**src/rtl/freq_key_sel.sv**
```systemverilog
// Two-button frequency selector: synchronise, debounce and edge-detect each key,
// then step the 2-bit clk_key code up or down with wrap-around.

module freq_key_deb #(
    parameter int DEBOUNCE_CYCLES = 1_000_000
) (
    input  logic clk,
    input  logic rst_n,
    input  logic key_n,
    output logic pulse
);

    localparam int CW = $clog2(DEBOUNCE_CYCLES + 1);
    localparam logic [CW-1:0] CNT_MAX = CW'(DEBOUNCE_CYCLES);
    localparam logic [CW-1:0] CNT_ONE = CW'(1);

    typedef enum logic [1:0] {
        IDLE,
        PRESS_WAIT,
        HELD,
        REL_WAIT
    } deb_state_e;

    deb_state_e      state_q, state_d;
    logic [CW-1:0]   cnt_q, cnt_d;
    logic            pulse_q, pulse_d;

    always_ff @(posedge clk or negedge rst_n) begin
        if (!rst_n) begin
            state_q <= IDLE;
            cnt_q   <= '0;
            pulse_q <= 1'b0;
        end else begin
            state_q <= state_d;
            cnt_q   <= cnt_d;
            pulse_q <= pulse_d;
        end
    end

    always_comb begin
        state_d = state_q;
        cnt_d   = cnt_q;
        pulse_d = 1'b0;
        unique case (state_q)
            IDLE: begin
                if (!key_n) begin
                    state_d = PRESS_WAIT;
                    cnt_d   = CNT_ONE;
                end
            end
            PRESS_WAIT: begin
                if (key_n) begin
                    state_d = IDLE;
                    cnt_d   = '0;
                end else if (cnt_q == CNT_MAX) begin
                    state_d = HELD;
                    cnt_d   = '0;
                    pulse_d = 1'b1;
                end else begin
                    cnt_d = cnt_q + CNT_ONE;
                end
            end
            HELD: begin
                if (key_n) begin
                    state_d = REL_WAIT;
                    cnt_d   = CNT_ONE;
                end
            end
            REL_WAIT: begin
                // A bounce during release returns to HELD so no second pulse
                if (!key_n) begin
                    state_d = HELD;
                    cnt_d   = '0;
                end else if (cnt_q == CNT_MAX) begin
                    state_d = IDLE;
                    cnt_d   = '0;
                end else begin
                    cnt_d = cnt_q + CNT_ONE;
                end
            end
            default: begin
                state_d = IDLE;
                cnt_d   = '0;
            end
        endcase
    end

    assign pulse = pulse_q;

endmodule

module freq_key_sel #(
    parameter int DEBOUNCE_CYCLES = 1_000_000
) (
    input  logic       clk,
    input  logic       rst_n,
    input  logic       key_up_n,
    input  logic       key_down_n,
    output logic [1:0] clk_key,
    output logic       sel_changed,
    output logic       key_up_pulse,
    output logic       key_down_pulse
);

    logic [1:0] up_sync_q, up_sync_d;
    logic [1:0] dn_sync_q, dn_sync_d;
    logic [1:0] clk_key_q, clk_key_d;
    logic       sel_changed_q, sel_changed_d;
    logic       up_pulse, dn_pulse;

    // Synchronisers idle at 1 so reset looks like a released key
    always_ff @(posedge clk or negedge rst_n) begin
        if (!rst_n) begin
            up_sync_q     <= 2'b11;
            dn_sync_q     <= 2'b11;
            clk_key_q     <= 2'd0;
            sel_changed_q <= 1'b0;
        end else begin
            up_sync_q     <= up_sync_d;
            dn_sync_q     <= dn_sync_d;
            clk_key_q     <= clk_key_d;
            sel_changed_q <= sel_changed_d;
        end
    end

    always_comb begin
        up_sync_d = {up_sync_q[0], key_up_n};
        dn_sync_d = {dn_sync_q[0], key_down_n};
    end

    freq_key_deb #(
        .DEBOUNCE_CYCLES(DEBOUNCE_CYCLES)
    ) u_deb_up (
        .clk  (clk),
        .rst_n(rst_n),
        .key_n(up_sync_q[1]),
        .pulse(up_pulse)
    );

    freq_key_deb #(
        .DEBOUNCE_CYCLES(DEBOUNCE_CYCLES)
    ) u_deb_dn (
        .clk  (clk),
        .rst_n(rst_n),
        .key_n(dn_sync_q[1]),
        .pulse(dn_pulse)
    );

    // Simultaneous up and down cancel out
    always_comb begin
        clk_key_d     = clk_key_q;
        sel_changed_d = 1'b0;
        unique case ({up_pulse, dn_pulse})
            2'b10: begin
                clk_key_d     = clk_key_q + 2'd1;
                sel_changed_d = 1'b1;
            end
            2'b01: begin
                clk_key_d     = clk_key_q - 2'd1;
                sel_changed_d = 1'b1;
            end
            default: begin
                clk_key_d     = clk_key_q;
                sel_changed_d = 1'b0;
            end
        endcase
    end

    assign clk_key        = clk_key_q;
    assign sel_changed    = sel_changed_q;
    assign key_up_pulse   = up_pulse;
    assign key_down_pulse = dn_pulse;

endmodule

```
**config.mk**
```make
export PLATFORM = asap7
export DESIGN_NAME = freq_key_sel
export DESIGN_NICKNAME = d
export VERILOG_FILES = /design/src/rtl/freq_key_sel.sv
export SDC_FILE = /design/constraint.sdc
export NUM_CORES = 1
export LEC_CHECK = 0
export ABC_AREA = 1
export ABC_CLOCK_PERIOD_IN_PS = 660
export BUFFER_PORTS_ARGS = -buffer_cell BUFx2_ASAP7_75t_R
export CORE_ASPECT_RATIO = 1.2
export CORE_MARGIN = 1.5
export CORE_UTILIZATION = 67
export CORNER = TC
export CTS_BUF_LIST = BUFx8_ASAP7_75t_R BUFx16f_ASAP7_75t_R
export DETAILED_ROUTE_END_ITERATION = 8
export PLACE_DENSITY = 0.93
export SETUP_SLACK_MARGIN = 50.0
export SLEW_MARGIN = 10
export SYNTH_ARGS = -nofsm -noshare
export SYNTH_HDL_FRONTEND = slang
export SYNTH_SLANG_ARGS = --single-unit
export TNS_END_PERCENT = 1
```
**constraint.sdc**
```tcl
# times in ps, capacitances in fF
create_clock -name clk -period 660 [get_ports clk]
set_input_delay 132 -clock clk [delete_from_list [all_inputs] [get_ports clk]]
set_output_delay 132 -clock clk [all_outputs]
set_load 1 [all_outputs]
```
**asap7_excerpts/config.mk**
```make
# From asap7/config.mk (excerpt)
# A value set with ?= is a default, which the design's own settings replace.
export DONT_USE_CELLS          = *x1p*_ASAP7* *xp*_ASAP7*
export DONT_USE_CELLS          += SDF* ICG*
export MIN_ROUTING_LAYER       ?= M2
export MIN_CLK_ROUTING_LAYER   ?= M4
export MAX_ROUTING_LAYER       ?= M7
```
**asap7_excerpts/tech.lef**
```lef
# From asap7/lef/asap7_tech_1x_201209.lef (excerpt)
LAYER M1
  TYPE ROUTING ;
  DIRECTION VERTICAL ;
  PITCH 0.036 ;
  WIDTH 0.018 ;
END M1
LAYER M2
  TYPE ROUTING ;
  DIRECTION HORIZONTAL ;
  WIDTH 0.018 ;
  PITCH 0.045 0.036 ;
END M2
LAYER M3
  TYPE ROUTING ;
  DIRECTION VERTICAL ;
  PITCH 0.036 ;
  WIDTH 0.018 ;
END M3
LAYER M4
  TYPE ROUTING ;
  DIRECTION HORIZONTAL ;
  PITCH 0.048 ;
  WIDTH 0.024 ;
END M4
LAYER M5
  TYPE ROUTING ;
  DIRECTION VERTICAL ;
  PITCH 0.048 ;
  WIDTH 0.024 ;
END M5
LAYER M6
  TYPE ROUTING ;
  DIRECTION HORIZONTAL ;
  PITCH 0.064 ;
  WIDTH 0.032 ;
END M6
LAYER M7
  TYPE ROUTING ;
  DIRECTION VERTICAL ;
  PITCH 0.064 ;
  WIDTH 0.032 ;
  TYPE ROUTING ;
  DIRECTION VERTICAL ;
END M7
# From asap7/lef/asap7sc7p5t_28_R_1x_220121a.lef (excerpt)
SITE asap7sc7p5t
  CLASS CORE ;
  SIZE 0.054 BY 0.270 ;
END asap7sc7p5t
```
**asap7_excerpts/setRC.tcl**
```tcl
# From asap7/setRC.tcl (excerpt)
# Resistance in kohm and capacitance in fF, per um of wire. Final timing uses extracted values instead.
set_layer_rc -layer M2 -resistance 4.62311E-02 -capacitance 1.84542E-01
set_layer_rc -layer M3 -resistance 3.63251E-02 -capacitance 1.53955E-01
set_layer_rc -layer M4 -resistance 2.03083E-02 -capacitance 1.89434E-01
set_layer_rc -layer M5 -resistance 1.93005E-02 -capacitance 1.71593E-01
set_layer_rc -layer M6 -resistance 1.18619E-02 -capacitance 1.76146E-01
set_layer_rc -layer M7 -resistance 1.25311E-02 -capacitance 1.47030E-01
set_wire_rc -signal -resistance 3.23151E-02 -capacitance 1.73323E-01
set_wire_rc -clock -resistance 5.13971E-02 -capacitance 1.44549E-01
```
**asap7_excerpts/cells.lib**
```liberty
/* An excerpt, not the whole library; the values are those that the flow read. It holds, for a
   selection of cell families, the type with the most total area after synthesis of the first run.
   It also covers part of the worst setup path after synthesis of the first run. Some of that path's
   arcs have their delay table, with only the index points near the path's slews and loads. Units
   and nominal conditions, the same in each file, are given once. Other cells, attributes and tables
   are omitted. */
/* asap7/lib/NLDM/asap7sc7p5t_AO_RVT_TT_nldm_211120.lib.gz */
library (asap7sc7p5t_AO_RVT_TT_nldm_211120) {
  delay_model : table_lookup;
  capacitive_load_unit (1,ff);
  leakage_power_unit : "1pW";
  time_unit : "1ps";
  voltage_unit : "1V";
  nom_temperature : 25;
  nom_voltage : 0.7;
  operating_conditions (PVT_0P7V_25C) {
    process : 1;
    temperature : 25;
    voltage : 0.7;
  }
  lu_table_template (delay_template_7x7_x1) {
    variable_1 : input_net_transition;
    variable_2 : total_output_net_capacitance;
  }
  cell (AO21x2_ASAP7_75t_R) {
    area : 0.10206;
    pin (Y) {
      direction : output;
      function : "(A1 * A2) + (B)";
      timing () {
        related_pin : "A2";
        timing_sense : positive_unate;
        timing_type : combinational;
        cell_rise (delay_template_7x7_x1) {
          index_1 ("10, 20");
          index_2 ("1.44, 2.88");
          values ( \
            "21.8529, 25.5125", \
            "24.8748, 28.5894" \
          );
        }
      }
    }
    pin (A1) {
      direction : input;
      capacitance : 0.556339;
      rise_capacitance : 0.556339;
      fall_capacitance : 0.548766;
    }
    pin (A2) {
      direction : input;
      capacitance : 0.5718;
      rise_capacitance : 0.5718;
      fall_capacitance : 0.571398;
    }
    pin (B) {
      direction : input;
      capacitance : 0.572446;
      rise_capacitance : 0.565206;
      fall_capacitance : 0.572446;
    }
  }
}
/* asap7/lib/NLDM/asap7sc7p5t_INVBUF_RVT_TT_nldm_220122.lib.gz */
library (asap7sc7p5t_INVBUF_RVT_TT_nldm_211120) {
  lu_table_template (delay_template_7x7_x1) {
    variable_1 : input_net_transition;
    variable_2 : total_output_net_capacitance;
  }
  cell (BUFx6f_ASAP7_75t_R) {
    area : 0.1458;
    pin (Y) {
      direction : output;
      function : "A";
      timing () {
        related_pin : "A";
        timing_sense : positive_unate;
        timing_type : combinational;
        cell_rise (delay_template_7x7_x1) {
          index_1 ("40, 80, 160");
          index_2 ("2.88, 5.76");
          values ( \
            "24.7103, 27.1907", \
            "31.5073, 34.1041", \
            "40.4254, 43.3018" \
          );
        }
      }
    }
    pin (A) {
      direction : input;
      capacitance : 1.20287;
      rise_capacitance : 1.20169;
      fall_capacitance : 1.20287;
    }
  }
}
/* asap7/lib/NLDM/asap7sc7p5t_SEQ_RVT_TT_nldm_220123.lib */
library (asap7sc7p5t_SEQ_RVT_TT_nldm_220123) {
  lu_table_template (delay_template_7x7) {
    variable_1 : input_net_transition;
    variable_2 : total_output_net_capacitance;
  }
  cell (DFFASRHQNx1_ASAP7_75t_R) {
    area : 0.37908;
    leakage_power () {
      value : 288.555;
    }
    pin (QN) {
      direction : output;
      function : "IQN";
      timing () {
        related_pin : "CLK";
        timing_sense : non_unate;
        timing_type : rising_edge;
        cell_fall (delay_template_7x7) {
          index_1 ("5, 10, 20");
          index_2 ("2.88, 5.76, 11.52");
          values ( \
            "67.2161, 80.6453, 102.26", \
            "68.9454, 82.3745, 103.994", \
            "72.3062, 85.7377, 107.359" \
          );
        }
      }
    }
    pin (CLK) {
      direction : input;
      capacitance : 0.462899;
      rise_capacitance : 0.462899;
      fall_capacitance : 0.461096;
    }
    pin (D) {
      direction : input;
      capacitance : 0.561679;
      rise_capacitance : 0.561679;
      fall_capacitance : 0.558755;
    }
    pin (RESETN) {
      direction : input;
      capacitance : 0.73979;
      rise_capacitance : 0.73979;
      fall_capacitance : 0.737324;
    }
    pin (SETN) {
      direction : input;
      capacitance : 1.07945;
      rise_capacitance : 1.07724;
      fall_capacitance : 1.07945;
    }
    ff (IQN,IQNN) {
      clear : "!SETN";
      clocked_on : "CLK";
      next_state : "!D";
      preset : "!RESETN";
    }
  }
}
/* asap7/lib/NLDM/asap7sc7p5t_SIMPLE_RVT_TT_nldm_211120.lib.gz */
library (asap7sc7p5t_SIMPLE_RVT_TT_nldm_211120) {
  lu_table_template (delay_template_7x7_x1) {
    variable_1 : input_net_transition;
    variable_2 : total_output_net_capacitance;
  }
  cell (NAND2x1_ASAP7_75t_R) {
    area : 0.08748;
    leakage_power () {
      value : 91.2355;
    }
    pin (Y) {
      direction : output;
      function : "(!A) + (!B)";
      timing () {
        related_pin : "A";
        timing_sense : negative_unate;
        timing_type : combinational;
        cell_rise (delay_template_7x7_x1) {
          index_1 ("10, 20, 40, 80");
          index_2 ("0.72, 1.44, 2.88");
          values ( \
            "12.0925, 15.154, 20.9162", \
            "15.7507, 18.7545, 24.5881", \
            "21.3315, 25.3203, 32.1452", \
            "29.1912, 34.8475, 43.9521" \
          );
        }
      }
    }
    pin (A) {
      direction : input;
      capacitance : 0.990183;
      rise_capacitance : 0.990183;
      fall_capacitance : 0.953971;
    }
    pin (B) {
      direction : input;
      capacitance : 0.990331;
      rise_capacitance : 0.988843;
      fall_capacitance : 0.990331;
    }
  }
  cell (NOR2x1_ASAP7_75t_R) {
    area : 0.08748;
    leakage_power () {
      value : 82.0628;
    }
    pin (Y) {
      direction : output;
      function : "(!A * !B)";
      timing () {
        related_pin : "B";
        timing_sense : negative_unate;
        timing_type : combinational;
        cell_fall (delay_template_7x7_x1) {
          index_1 ("10, 20, 40, 80");
          index_2 ("0.72, 1.44, 2.88, 5.76");
          values ( \
            "9.06089, 11.5417, 16.4448, 25.7787", \
            "11.6821, 14.8341, 19.867, 29.299", \
            "15.2783, 19.5744, 26.2043, 36.3938", \
            "20.1884, 25.9605, 35.1044, 48.7026" \
          );
        }
      }
    }
    pin (A) {
      direction : input;
      capacitance : 1.00136;
      rise_capacitance : 0.963743;
      fall_capacitance : 1.00136;
    }
    pin (B) {
      direction : input;
      capacitance : 1.01718;
      rise_capacitance : 1.01718;
      fall_capacitance : 1.01471;
    }
  }
}
```
; ---- Yosys cells after proc, flatten, opt, wreduce, memory -nomap -nowiden
; Cells that the tools add are included.
[word_totals]
output_inout_bits = 5
regBits = 53
elab_cells = 74
inputBits = 4
[op_classes]
n_reduce_logical = 8
eq_ne = 18
muxes = 34
n_addsub = 4
[op_table]
columns = cell, count
row1 = $mux 20, 10
row2 = $pmux 20 s4, 2
row3 = $add 20x1->20 const B, 2
row4 = $eq 20x20->1 const B, 2
row5 = $mux 2, 12
row6 = $pmux 2 s4, 2
row7 = $ne 3x2->1 const B, 4
row8 = $eq 2x2->1 const B, 5
row9 = $ne 2x2->1 const B, 4
row10 = $reduce_and 4->1, 2
row11 = $mux 1, 7
row12 = $eq 2x1->1 const B, 3
row13 = $logic_not 2->1, 2
row14 = $pmux 2 s2, 1
row15 = $reduce_and 2->1, 2
row16 = $add 2x1->2 const B, 1
row17 = $reduce_bool 2->1, 1
row18 = $reduce_or 2->1, 1
row19 = $sub 2x1->2 const B, 1

; ---- Longest topological paths before layout
; Gate-level depths: netlist of the first run.
[depth]
word_depth = 4
depth_mapped = 9
ltp_nobuf = 8

; ---- Hierarchy
; Synthesis of the first run repeated with hierarchy kept, for this count alone.
[hier_totals]
cells_unflattened = 386
hier_area_um2 = 51.511
[by_module_without_submodules]
columns = module, seq_area_each_um2, n_inst, cells_each, area_per_inst_um2
row1 = freq_key_deb, 8.719, 2, 180, 23.620
row2 = freq_key_sel, 2.654, 1, 26, 4.272

; ---- Worst setup path before layout of the first run
; No wires, ideal clock.
[synth_path]
kind = flip-flop to flip-flop
start = register u_deb_up.cnt_q[11]
end = register u_deb_up.cnt_q[5]
path_buffers = 1
t_arrival_ps = 246.2
setup_slack_ps = 395.0
synth_period_minus_slack_ps = 265.0
path_stages_with_launch = 8
path_cell_list = DFFASRHQNx1 -> NAND2x1 -> NOR2x1 -> NAND2x1 -> NOR2x1 -> AOI21x1 -> BUFx6f -> AO21x2
[synth_via]
elab_chain_len = 4
word_cells_on_any_way = 5
cone_classes = eq/ne (1) / mux (4)
[synth_lines]
columns = element, line_no
row1 = from (decl), 25  ; logic [CW-1:0] cnt_q, cnt_d;
row2 = from (signal assigned), 35  ; cnt_q <= cnt_d;
row3 = $eq 20x20->1 (*), "55, 74"
row4 = $mux 20 (*), "55, 74"
row5 = "$mux 20, on equally long branches", "71, 52"
row6 = $pmux 20 s4 (*), 44  ; unique case (state_q)
; Every way passes the cells marked *; elsewhere a longest branch is shown, timed or not.
; A chain may end at the register's enable or synchronous reset.

; ---- Worst setup path after layout of the first run
[layout_path]
start = register u_deb_dn.state_q[0]
end = register u_deb_dn.cnt_q[5]
[layout_via]
elab_chain_len = 3
word_cells_on_any_way = 8
cone_classes = eq/ne (5) / mux (1) / reduce/logical (2)
[layout_lines]
columns = element, line_no
row1 = from (decl), 24  ; deb_state_e state_q, state_d;
row2 = from (signal assigned), 34  ; state_q <= state_d;
row3 = $eq 2x2->1 / $logic_not 2->1 (equally long branches), 44
row4 = $ne 2x2->1 (no line), --
row5 = $reduce_and 2->1 (no line), --
row6 = to (signal assigned), 35
row7 = to (decl), 25
; Several ways; a longest one is shown, not always the timed one.

; ---- The excerpt's cells in the synthesized netlist of the first run
[synth_cell_usage]
columns = lib_cell, count, area_um2
row1 = DFFASRHQNx1, 53, 20.091
row2 = NOR2x1, 74, 6.474
row3 = NAND2x1, 63, 5.511
row4 = BUFx6f, 4, 0.583
row5 = AO21x2, 5, 0.510
row6 = other types (25), 195, 19.931
row7 = all cells, 394, 53.100

; ---- Slew, load and delay along the worst setup path after synthesis of the first run
; No wires, ideal clock.
[synth_path_start]
kind = flip-flop to flip-flop
launch_clk_at_ps = 0.0
[synth_arcs]
columns = lib_cell, arc, edge_in_out, in_slew_ps, fanout, load_fF, cell_delay_ps
row1 = DFFASRHQNx1, CLK to QN, rise to fall, 0.0, 5, 4.55, 73.3
row2 = NAND2x1, A to Y, fall to rise, 48.8, 1, 1.02, 24.9
row3 = NOR2x1, B to Y, rise to fall, 25.2, 1, 0.95, 13.7
row4 = NAND2x1, A to Y, fall to rise, 15.3, 1, 1.02, 15.3
row5 = NOR2x1, B to Y, rise to fall, 17.1, 2, 2.07, 16.0
row6 = AOI21x1, A1 to Y, fall to rise, 22.2, 8, 9.15, 47.4
row7 = BUFx6f, A to Y, rise to rise, 84.3, 10, 5.64, 34.5
row8 = AO21x2, A2 to Y, rise to rise, 15.0, 1, 0.56, 21.1
[synth_path_end]
t_arrival_ps = 246.2
required_time_ps = 641.3
setup_slack_ps = 395.0

==> results of run 1 <==
per-layer routing:
layer	global-route usage [%]	vias to the layer above	wire length [um]
M5	1.438	0	12
M3	18.56	131	502
M4	0.9610	12	38
M2	14.47	1842	282
M7	0	-	0
M6	0	0	0
M1	-	1274	-
flip-flops by register name (all words and copies together) (netlist names):
name              cells
u_deb_dn.cnt_q       20
u_deb_up.cnt_q       20
clk_key               2
dn_sync_q             2
u_deb_dn.state_q      2
u_deb_up.state_q      2
up_sync_q             2
sel_changed           1
u_deb_dn.pulse        1
u_deb_up.pulse        1
synthesized netlist by cell type (3+ instances only):
master       instances  area share, %
AO21x2               5           0.96
OAI21x1             24            5.3
NAND2x2              5            1.4
BUFx3                4           0.66
OR2x2                4           0.66
AND3x1              11            1.8
INVx1               46            3.8
AND2x2               8            1.3
AOI21x1              7            1.5
OAI22x1              6            1.6
NOR2x2               5            1.4
NAND3x1              8            2.4
XOR2x2              24            7.2
BUFx6f               4            1.1
OA21x2               3           0.58
NOR2x1              74             12
AO21x1              16            2.6
NAND2x1             63             10
OR3x1                3           0.49
NOR3x1               6            1.8
BUFx2                3           0.41
DFFASRHQNx1         53             38
metrics by stage:
stage               hold slack, ps  worst slack (ps)  area (sq um)  power (mW)
floorplan                    46.63             395.0         55.37      0.1041
CTS                          47.39             337.8         58.09      0.1711
global route                 48.99             325.4         58.09      0.1768
detailed placement           48.90             337.4         56.70      0.1087
finish                       47.33             333.9         58.09      0.1708
global placement             47.41             346.9         56.70      0.1079
critical path: cells and delay by family, from the launching register on:
family        cells  cell delay (ps)
buf+inv           1               56
simple gates      3              123
xor+xnor          1               32
flops             1               91
cell type report:
class,count,share of cell area [%]
inverters,49,3.865
clock inverters,3,0.8785
well taps,70,3.514
multi-input cells,278,50.50
flip-flops and latches,53,34.59
clock buffers,5,1.506
repair buffers,9,1.155
tie cells,53,3.991
cells by family (layout without fill, tap and decap cells):
kind of cell,Yosys count,after routing,synth area share [%]
compound gates,61,61,12.63
buf+inv,62,66,6.837
xor+xnor,26,26,7.853
other cells,1,53,0.08237
simple gates,191,191,34.76
flops,53,53,37.84
where the power goes:
| part | switching, mW | internal [mW] |
|---|---|---|
| Clock | 0.0341 | 0.0288 |
| Combinational | 0.0279 | 0.0113 |
| Sequential | 0.00757 | 0.0611 |
worst paths after layout:
kind | end | slack (ps) | cells past startpoint
max | u_deb_dn.cnt_q[5] | 334 | 5
min | up_sync_q[1] | 47 | 1
max in group asynchronous | dn_sync_q[0] | 433 | 2
min reg2reg | up_sync_q[1] | 47 | 1
min in group asynchronous | u_deb_up.pulse | 102 | 1
max reg2reg | u_deb_dn.cnt_q[5] | 334 | 5
==> metrics.md, run 1 <==
| Metric | Value |
|---|---|
| Outcome | `completed` |
| Multi-input gate area | `29.34 sq um` |
| Latest clock arrival within the worst-skew pair | `52 ps` |
| DRC | `0` |
| Setup crit start | `u_deb_dn.state_q[0]` |
| Fillers | `374` |
| Min cycle time layout | `326.1 ps` |
| Deepest clock path buffer count | `2` |
| Postcts setup bufs | `0` |
| Worst Tran Pin Value | `162.5 ps` |
| Hold-fix buffers at CTS | `0` |
| Crit path max fanout | `12` |
| Period utilization | `49.41%` |
| Worst r2r src | `u_deb_dn.state_q[0]` |
| Register Area | `20.09 sq um` |
| H-tree levels | `2` |
| Post-DRT Antenna Nets | `0` |
| Unrepaired setup endpoints after global routing | `no` |
| Skew final | `5.020 ps` |
| Die X | `11.13 um` |
| Total number of vias | `3259` |
| Cell variety after synth | `30` |
| Mapped cell area | `53.10 sq um` |
| CP dominant cell by count | `NOR2x1` |
| Post-synth ARST share | `100.0%` |
| First drt pass iteration count | `2` |
| Leak Pwr | `40.15 nW` |
| Endpoint type of the worst setup path | `register` |
| Power per cell area | `2941 nW/um^2` |
| CP cell instances | `NAND2x1 > INVx2 > NOR2x1 > XOR2x2 > NOR2x1` |
| Critical path's slowest cell | `DFFASRHQNx1` |
| Clk sinks | `53` |
| Largest net degree at the start of global routing | `32` |
| # IOs | `9` |
| Max frequency | `3.066 GHz` |
| Vias in the first global route | `3085` |
| Share of cells above drive strength 1 | `17.33%` |
| Most common cell after layout, fill and taps aside | `NOR2x1` |
| Hold Path Origin | `up_sync_q[0]` |
| Via density per instance | `6.267` |
| Root buffer cell | `BUFx8` |
| Max-slew violations | `0` |
| Final hold violation count | `0` |
| Main synth FF type | `DFFASRHQNx1` |
| Routability congestion estimate from global placement | `0.5637` |
| Finished Layout Cells | `520` |
| Routed len/inst | `1.608 um` |
| Congestion Overflow GR | `0` |
| CTS resizes | `0` |
| MaxCap Viol Count | `0` |
| Global-route wire length before repair | `1.413 mm` |
| Row Count | `35` |
| Most frequent cells in the layout | `74 x NOR2x1, 63 x NAND2x1, 53 x DFFASRHQNx1, 53 x TIEHIx1, 46 x INVx1` |
| Die Ht | `12.75 um` |
| Area delta synth->final | `9.391%` |
| Worst EP arrival | `357 ps` |
| Synth Instances | `394` |
| Initial core utilization | `69.37%` |
| Core Area | `76.55 sq um` |
| HPWL after DPL | `644.1 um` |
| Syn_area_per_cell | `0.1348 sq um` |
| I/O Buffers | `8` |
| Layout net count | `453` |
| Synth warn | `1` |
| CP Class | `reg -> reg` |
| Sequential share of the synthesized area | `37.84%` |
| Hold Crit Class | `reg -> reg` |
| Startpoint types | `register` |
| Setup TNS Final | `0 ps` |
| Slew margin rel. | `49.22%` |
| Clk pin slew, worst setup/hold paths | `23 ps` |
| TritonCTS Buffers | `5` |
| Total Wirelength | `836 um` |
| Final core utilization | `75.89%` |
| Max incr delay on CP | `91 ps` |
| Post-Place Cells | `512` |
| Yosys reg bits | `53` |
| Ant. Diodes | `0` |
| Critical path data required time | `691 ps` |
| Worst VDD drop | `1.381 mV` |
| Die area | `141.9 sq um` |
| CTS tree | `done` |
| Detailed Route Iter0 Violations | `77` |
| Setup Viol. Count Final | `0` |
| Total track usage | `7.455%` |
No activity file was read; power rests on OpenSTA's default activity.
==> run 2, diff against run 1 <==
--- a/config.mk
+++ b/config.mk
@@ -6,15 +6,15 @@
 export NUM_CORES = 1
 export LEC_CHECK = 0
 export ABC_AREA = 1
-export ABC_CLOCK_PERIOD_IN_PS = 660
+export ABC_CLOCK_PERIOD_IN_PS = 290
 export BUFFER_PORTS_ARGS = -buffer_cell BUFx2_ASAP7_75t_R
 export CORE_ASPECT_RATIO = 1.2
 export CORE_MARGIN = 1.5
-export CORE_UTILIZATION = 67
+export CORE_UTILIZATION = 57
 export CORNER = TC
 export CTS_BUF_LIST = BUFx8_ASAP7_75t_R BUFx16f_ASAP7_75t_R
 export DETAILED_ROUTE_END_ITERATION = 8
-export PLACE_DENSITY = 0.93
+export PLACE_DENSITY = 0.85
 export SETUP_SLACK_MARGIN = 50.0
 export SLEW_MARGIN = 10
 export SYNTH_ARGS = -nofsm -noshare
==> constraint.sdc (replaced) <==
# times in ps, capacitances in fF
create_clock -name clk -period 290 [get_ports clk]
set_input_delay 58 -clock clk [delete_from_list [all_inputs] [get_ports clk]]
set_output_delay 58 -clock clk [all_outputs]
set_load 1 [all_outputs]
==> run 2 against run 1 <==
Compared with the run above: die area rose by 13%; via count grew 4.6%; power increased by 140%; sequential share of layout area down 2.8 points; fmax grew 31%; design area up 8.7%; final cell count is 11% higher; combinational power rose to 3.0 times the previous value; sequential cell count is the same; critical path type unchanged; largest cell class unchanged.
==> metrics.md, run 2 (synthesis gave the netlist of run 1 again) <==
| Metric | Value |
|---|---|
| Outcome | `completed` |
| CP cell instances | `NOR2x1 > NAND2x1 > NOR2x2 > NAND3x1 > XOR2x2 > OAI21x1` |
| # IOs | `9` |
| Clk pin slew, worst setup/hold paths | `23 ps` |
| CTS tree | `done` |
| DP Worst Slack | `20.50 ps` |
| I/O Buffers | `8` |
| Endpoint type of the worst setup path | `register` |
| Leak Pwr | `50.48 nW` |
| Hold-fix buffers at CTS | `0` |
| Die area | `160.3 sq um` |
| Share of cells above drive strength 1 | `27.54%` |
| Setup TNS Final | `0 ps` |
| Routed len/inst | `1.541 um` |
| Sw frac | `39.69%` |
| CP Class | `reg -> reg` |
| Most common cell after layout, fill and taps aside | `NOR2x1` |
| Max frequency | `4.028 GHz` |
| Power per cell area | `6583 nW/um^2` |
| Period utilization | `85.60%` |
| TritonCTS Buffers | `5` |
| Pint | `250.7 uW` |
| Detailed Route Iter0 Violations | `66` |
| Final core utilization | `70.35%` |
| Comb power frac | `28.3%` |
| Post-DRT Antenna Nets | `0` |
| Routability congestion estimate from global placement | `0.5400` |
| HPWL after DPL | `688.9 um` |
| Hold Crit Class | `in -> reg` |
| Total track usage | `7.094%` |
| Slew margin rel. | `69.86%` |
| Fillers | `411` |
| Max-slew violations | `0` |
| Die X | `11.81 um` |
| Congestion Overflow GR | `0` |
| Critical path's slowest cell | `DFFASRHQNx1` |
| DRC | `0` |
| Crit path max fanout | `5` |
| Unrepaired setup endpoints after global routing | `yes` |
| Root buffer cell | `BUFx8` |
| Min cycle time layout | `248.2 ps` |
| Initial core utilization | `59.16%` |
| Vias in the first global route | `3350` |
| First drt pass iteration count | `4` |
| Largest net degree at the start of global routing | `20` |
| Largest regs | `u_deb_dn.cnt_q: 20 flops, u_deb_up.cnt_q: 20 flops` |
| Flop pwr share | `36.8%` |
| Core Area | `89.75 sq um` |
| Deepest clock path buffer count | `2` |
| Worst EP arrival | `281 ps` |
| Clk sinks | `53` |
| Row Count | `38` |
| Critical path data required time | `323 ps` |
| Worst VDD drop | `3.112 mV` |
| Area delta synth->final | `18.92%` |
| Total number of vias | `3409` |
| Clock power frac | `34.9%` |
| H-tree levels | `2` |
| Global-route wire length before repair | `1.495 mm` |
| Total Wirelength | `889 um` |
| Via density per instance | `5.908` |
| Layout net count | `504` |
| Ant. Diodes | `0` |
| Setup Viol. Count Final | `0` |
| Skew final | `4.609 ps` |
| Die Ht | `13.57 um` |
| Latest clock arrival within the worst-skew pair | `52 ps` |
| Setup ws final | `41.75 ps` |
| Worst Tran Pin Value | `96.45 ps` |
| Final hold violation count | `0` |
| MaxCap Viol Count | `0` |
| Switching pwr | `165.0 uW` |
| Startpoint types | `register` |
| Max incr delay on CP | `81 ps` |
| WHS | `4.434 ps` |
| Most frequent cells in the layout | `71 x NOR2x1, 61 x NAND2x1, 53 x DFFASRHQNx1, 53 x TIEHIx1, 47 x BUFx3` |
[run 2: cell types whose count changed in the layout (fill, tap and decap cells not counted)]
cell,delta
NOR2x2,+3
BUFx4f,+1
NOR2x1,-3
INVx1,-4
NAND2x2,+2
NAND2x1,-2
BUFx6f,+4
CKINVDCx5p33,-1
INVx6,+2
INVx5,-1
BUFx3,+46
INVx2,+4
[run 2: repair_timing]
| item | 4_1_cts | 5_1_grt |
|---|---|---|
| resized for setup | 8 | 3 |
| pin swaps | 2 | 5 |
| setup buffers | 21 | 11 |
| endpoints found under the setup margin | 41 | 43 |
[run 2: final cells by class]
class,count,area [sq um],area share [%]
clock inverters,3,0.3208,0.5080
flip-flops and latches,53,20.09,31.82
repair buffers,60,5.395,8.543
well taps,76,2.216,3.510
tie cells,53,2.318,3.671
clock buffers,5,0.8748,1.385
multi-input cells,278,29.63,46.92
inverters,49,2.304,3.648
[run 2: through the flow]
stage / cell area, sq um / std cells / power (mW)
5_1_grt: 63.15 / 577 / 0.4278
4_1_cts: 62.02 / 566 / 0.4101
3_3_place_gp: 58.54 / 537 / 0.2565
2_1_floorplan: 55.37 / 446 / 0.2369
6_report: 63.15 / 577 / 0.4157
3_5_place_dp: 58.54 / 537 / 0.2576
[run 2: worst max-delay path, delay by kind of cell, from the launching register on]
kind                      cells  cell delay [ps]
and+or+nand+nor               4              106
DFF                           1               81
xor gates and xnor gates      1               32
AOI/OAI and AO/OA             1               11
[run 2: metal layers]
layer,global-route usage (%),wire [um],vias up
M2,13.24,286,1912
M7,0,0,-
M4,1.211,40,12
M6,0,0,0
M1,-,-,1376
M5,1.469,12,0
M3,17.89,549,109
[run 2: path summary, 6_finish.rpt]
path                                         from                 end  slack (ps)  cells past startpoint
max in group asynchronous                   rst_n   u_deb_up.cnt_q[4]         192                      2
worst max register to register  u_deb_dn.cnt_q[6]  u_deb_dn.cnt_q[18]          42                      6
worst max-delay path            u_deb_dn.cnt_q[6]  u_deb_dn.cnt_q[18]          42                      6
worst min-delay path                     key_up_n        up_sync_q[0]           4                      1
min in group asynchronous                   rst_n      u_deb_dn.pulse          14                      1
worst min register to register       dn_sync_q[0]        dn_sync_q[1]          46                      1
[run 2: power by group through the flow]
stage | sequential (mW) | combinational [mW] | clock (mW)
after floorplan | 0.153 | 0.0837 | 0
after global placement | 0.159 | 0.0972 | 0
after detailed placement | 0.160 | 0.0980 | 0
after CTS | 0.153 | 0.110 | 0.146
after global routing | 0.154 | 0.123 | 0.151
final | 0.153 | 0.118 | 0.145
==> run 3, diff against run 2 <==
--- a/config.mk
+++ b/config.mk
@@ -9,7 +9,6 @@
 export ABC_CLOCK_PERIOD_IN_PS = 290
 export BUFFER_PORTS_ARGS = -buffer_cell BUFx2_ASAP7_75t_R
 export CORE_ASPECT_RATIO = 1.2
-export CORE_MARGIN = 1.5
 export CORE_UTILIZATION = 57
 export CORNER = TC
 export CTS_BUF_LIST = BUFx8_ASAP7_75t_R BUFx16f_ASAP7_75t_R
==> run 3 against run 2 <==
Compared with the run above: critical path depth grew 1; critical endpoint is now u_deb_dn.cnt_q[8]; sequential share of layout area shrank 0.48 points; worst setup slack lost 1.5 ps; design area grew 1.5%; fmax shrank 0.60%.
==> metrics.md, run 3 (synthesis gave the netlist of run 1 again) <==
| Metric | Value |
|---|---|
| Outcome | `completed` |
| Fillers | `379` |
| H-tree levels | `2` |
| Via density per instance | `6.056` |
| Detailed Route Iter0 Violations | `34` |
| Hold-fix buffers at CTS | `0` |
| Share of cells above drive strength 1 | `29.55%` |
| Deepest clock path buffer count | `2` |
| Global-route wire length before repair | `1.561 mm` |
| Hold Path Origin | `key_up_n` |
| Vias in the first global route | `3349` |
| DRC | `0` |
| Row Count | `38` |
| Total number of vias | `3555` |
| Post-DRT Antenna Nets | `0` |
| Largest net degree at the start of global routing | `21` |
| Period utilization | `86.12%` |
| HPWL after DPL | `695 um` |
| I/O Buffers | `8` |
| Ant. Diodes | `0` |
| MaxCap Viol Count | `0` |
| Critical path's slowest cell | `DFFASRHQNx1` |
| Core Area | `89.75 sq um` |
| Die X | `10.81 um` |
| Die Ht | `12.57 um` |
| Startpoint types | `register` |
| Hold Crit Class | `in -> reg` |
| # IOs | `9` |
| End of the worst hold path | `up_sync_q[0]` |
| Worst r2r src | `u_deb_dn.cnt_q[9]` |
| Worst EP arrival | `281 ps` |
| Post-Place Cells | `535` |
| Finished Layout Cells | `587` |
| Critical path data required time | `321 ps` |
| Congestion Overflow GR | `0` |
| Endpoint type of the worst setup path | `register` |
| Routed len/inst | `1.671 um` |
| Latest clock arrival within the worst-skew pair | `51 ps` |
| Unrepaired setup endpoints after global routing | `yes` |
| Worst Tran Pin Value | `96.55 ps` |
| First drt pass iteration count | `2` |
| CTS tree | `done` |
| Area delta synth->final | `20.76%` |
| CP Class | `reg -> reg` |
| Leak Pwr | `52.73 nW` |
| Worst path depth | `7` |
| Most frequent cells in the layout | `72 x NOR2x1, 59 x NAND2x1, 58 x BUFx3` |
| Power per cell area | `6608 nW/um^2` |
| Clk pin slew, worst setup/hold paths | `21 ps` |
| R2r setup slk | `40 ps` |
| Die area | `135.9 sq um` |
| R2R Path End | `u_deb_dn.cnt_q[8]` |
| CP Buf/Inv Count | `2` |
| Root buffer cell | `BUFx8` |
| Total track usage | `8.990%` |
| Max incr delay on CP | `85 ps` |
| Total Wirelength | `981 um` |
| Max-slew violations | `0` |
| Layout net count | `514` |
| Hold path depth | `1` |
| TritonCTS Buffers | `5` |
| Crit path max fanout | `9` |
| Clk sinks | `53` |
| Largest regs | `u_deb_dn.cnt_q: 20 flops, u_deb_up.cnt_q: 20 flops` |
| Setup TNS Final | `0 ps` |
| Worst Reg-to-Reg Cells | `7` |
| Setup Viol. Count Final | `0` |
| Most common cell after layout, fill and taps aside | `NOR2x1` |
| Min cycle time layout | `249.7 ps` |
| Family with the most delay on the worst path | `flip-flops` |
| Initial core utilization | `59.16%` |
| Routability congestion estimate from global placement | `0.5631` |
| Skew final | `3.938 ps` |
| CP cell instances | `NOR2x1 > NAND2x1 > NOR3x1 > AOI21x1 > BUFx6f > INVx8 > OAI22x1` |
| Worst VDD drop | `3.451 mV` |
| Final hold violation count | `0` |
| Slew margin rel. | `69.83%` |
| Max frequency | `4.004 GHz` |
==> run 3: routing by layer <==
layer | up-vias | wire length (um) | track usage [%]
M1 | 1396 | - | -
M2 | 1975 | 293 | 17.44
M3 | 164 | 602 | 22.18
M4 | 20 | 65 | 1.436
M5 | 0 | 20 | 1.706
M6 | 0 | 0 | 0
M7 | - | 0 | 0
==> run 3: how the worst max path moves through the flow <==
| stage | start | endpoint | slack, ps |
|---|---|---|---|
| after floorplan | u_deb_up.cnt_q[12] | u_deb_up.cnt_q[5] | 29 |
| after global placement | u_deb_dn.cnt_q[0] | u_deb_dn.cnt_q[18] | 23 |
| after detailed placement | u_deb_up.cnt_q[4] | u_deb_up.cnt_q[19] | 14 |
| after CTS | u_deb_dn.cnt_q[3] | u_deb_dn.cnt_q[15] | 46 |
| after global routing | u_deb_dn.cnt_q[14] | u_deb_dn.cnt_q[15] | 36 |
| final | u_deb_dn.cnt_q[9] | u_deb_dn.cnt_q[8] | 40 |
==> run 3: what timing repair did <==
item                                    4_1_cts  5_1_grt
endpoints found under the setup margin       42       42
cloned                                        0        1
setup buffers                                31       12
pin swaps                                    11        5
resized for setup                            11        5
==> run 3: through the flow <==
stage	setup slack [ps]	hold WS (ps)	total power [mW]	utilization, %	area [sq um]
floorplan	28.63	31.33	0.2369	-	55.37
global placement	22.76	47.15	0.2558	65.09	58.42
detailed placement	14.12	50.29	0.2570	65.09	58.42
CTS	45.56	6.801	0.4191	70.05	62.87
global route	35.55	4.808	0.4367	71.44	64.12
finish	40.27	5.696	0.4237	71.44	64.12
==> run 3: power breakdown <==
group | internal (mW) | total (mW) | switching [mW]
Combinational | 0.0444 | 0.119 | 0.0751
Sequential | 0.139 | 0.152 | 0.0132
Clock | 0.0754 | 0.152 | 0.0766
==> run 3: final cells by class <==
type / instances / area [sq um] / area share (%)
Tap cell: 76 / 2.216 / 3.456
Clock inverter: 2 / 0.2187 / 0.3411
Clock buffer: 6 / 1.050 / 1.637
Sequential cell: 53 / 20.09 / 31.33
Tie cell: 53 / 2.318 / 3.615
Multi-Input combinational cell: 278 / 29.70 / 46.32
Inverter: 49 / 2.362 / 3.683
Timing Repair Buffer: 70 / 6.167 / 9.618
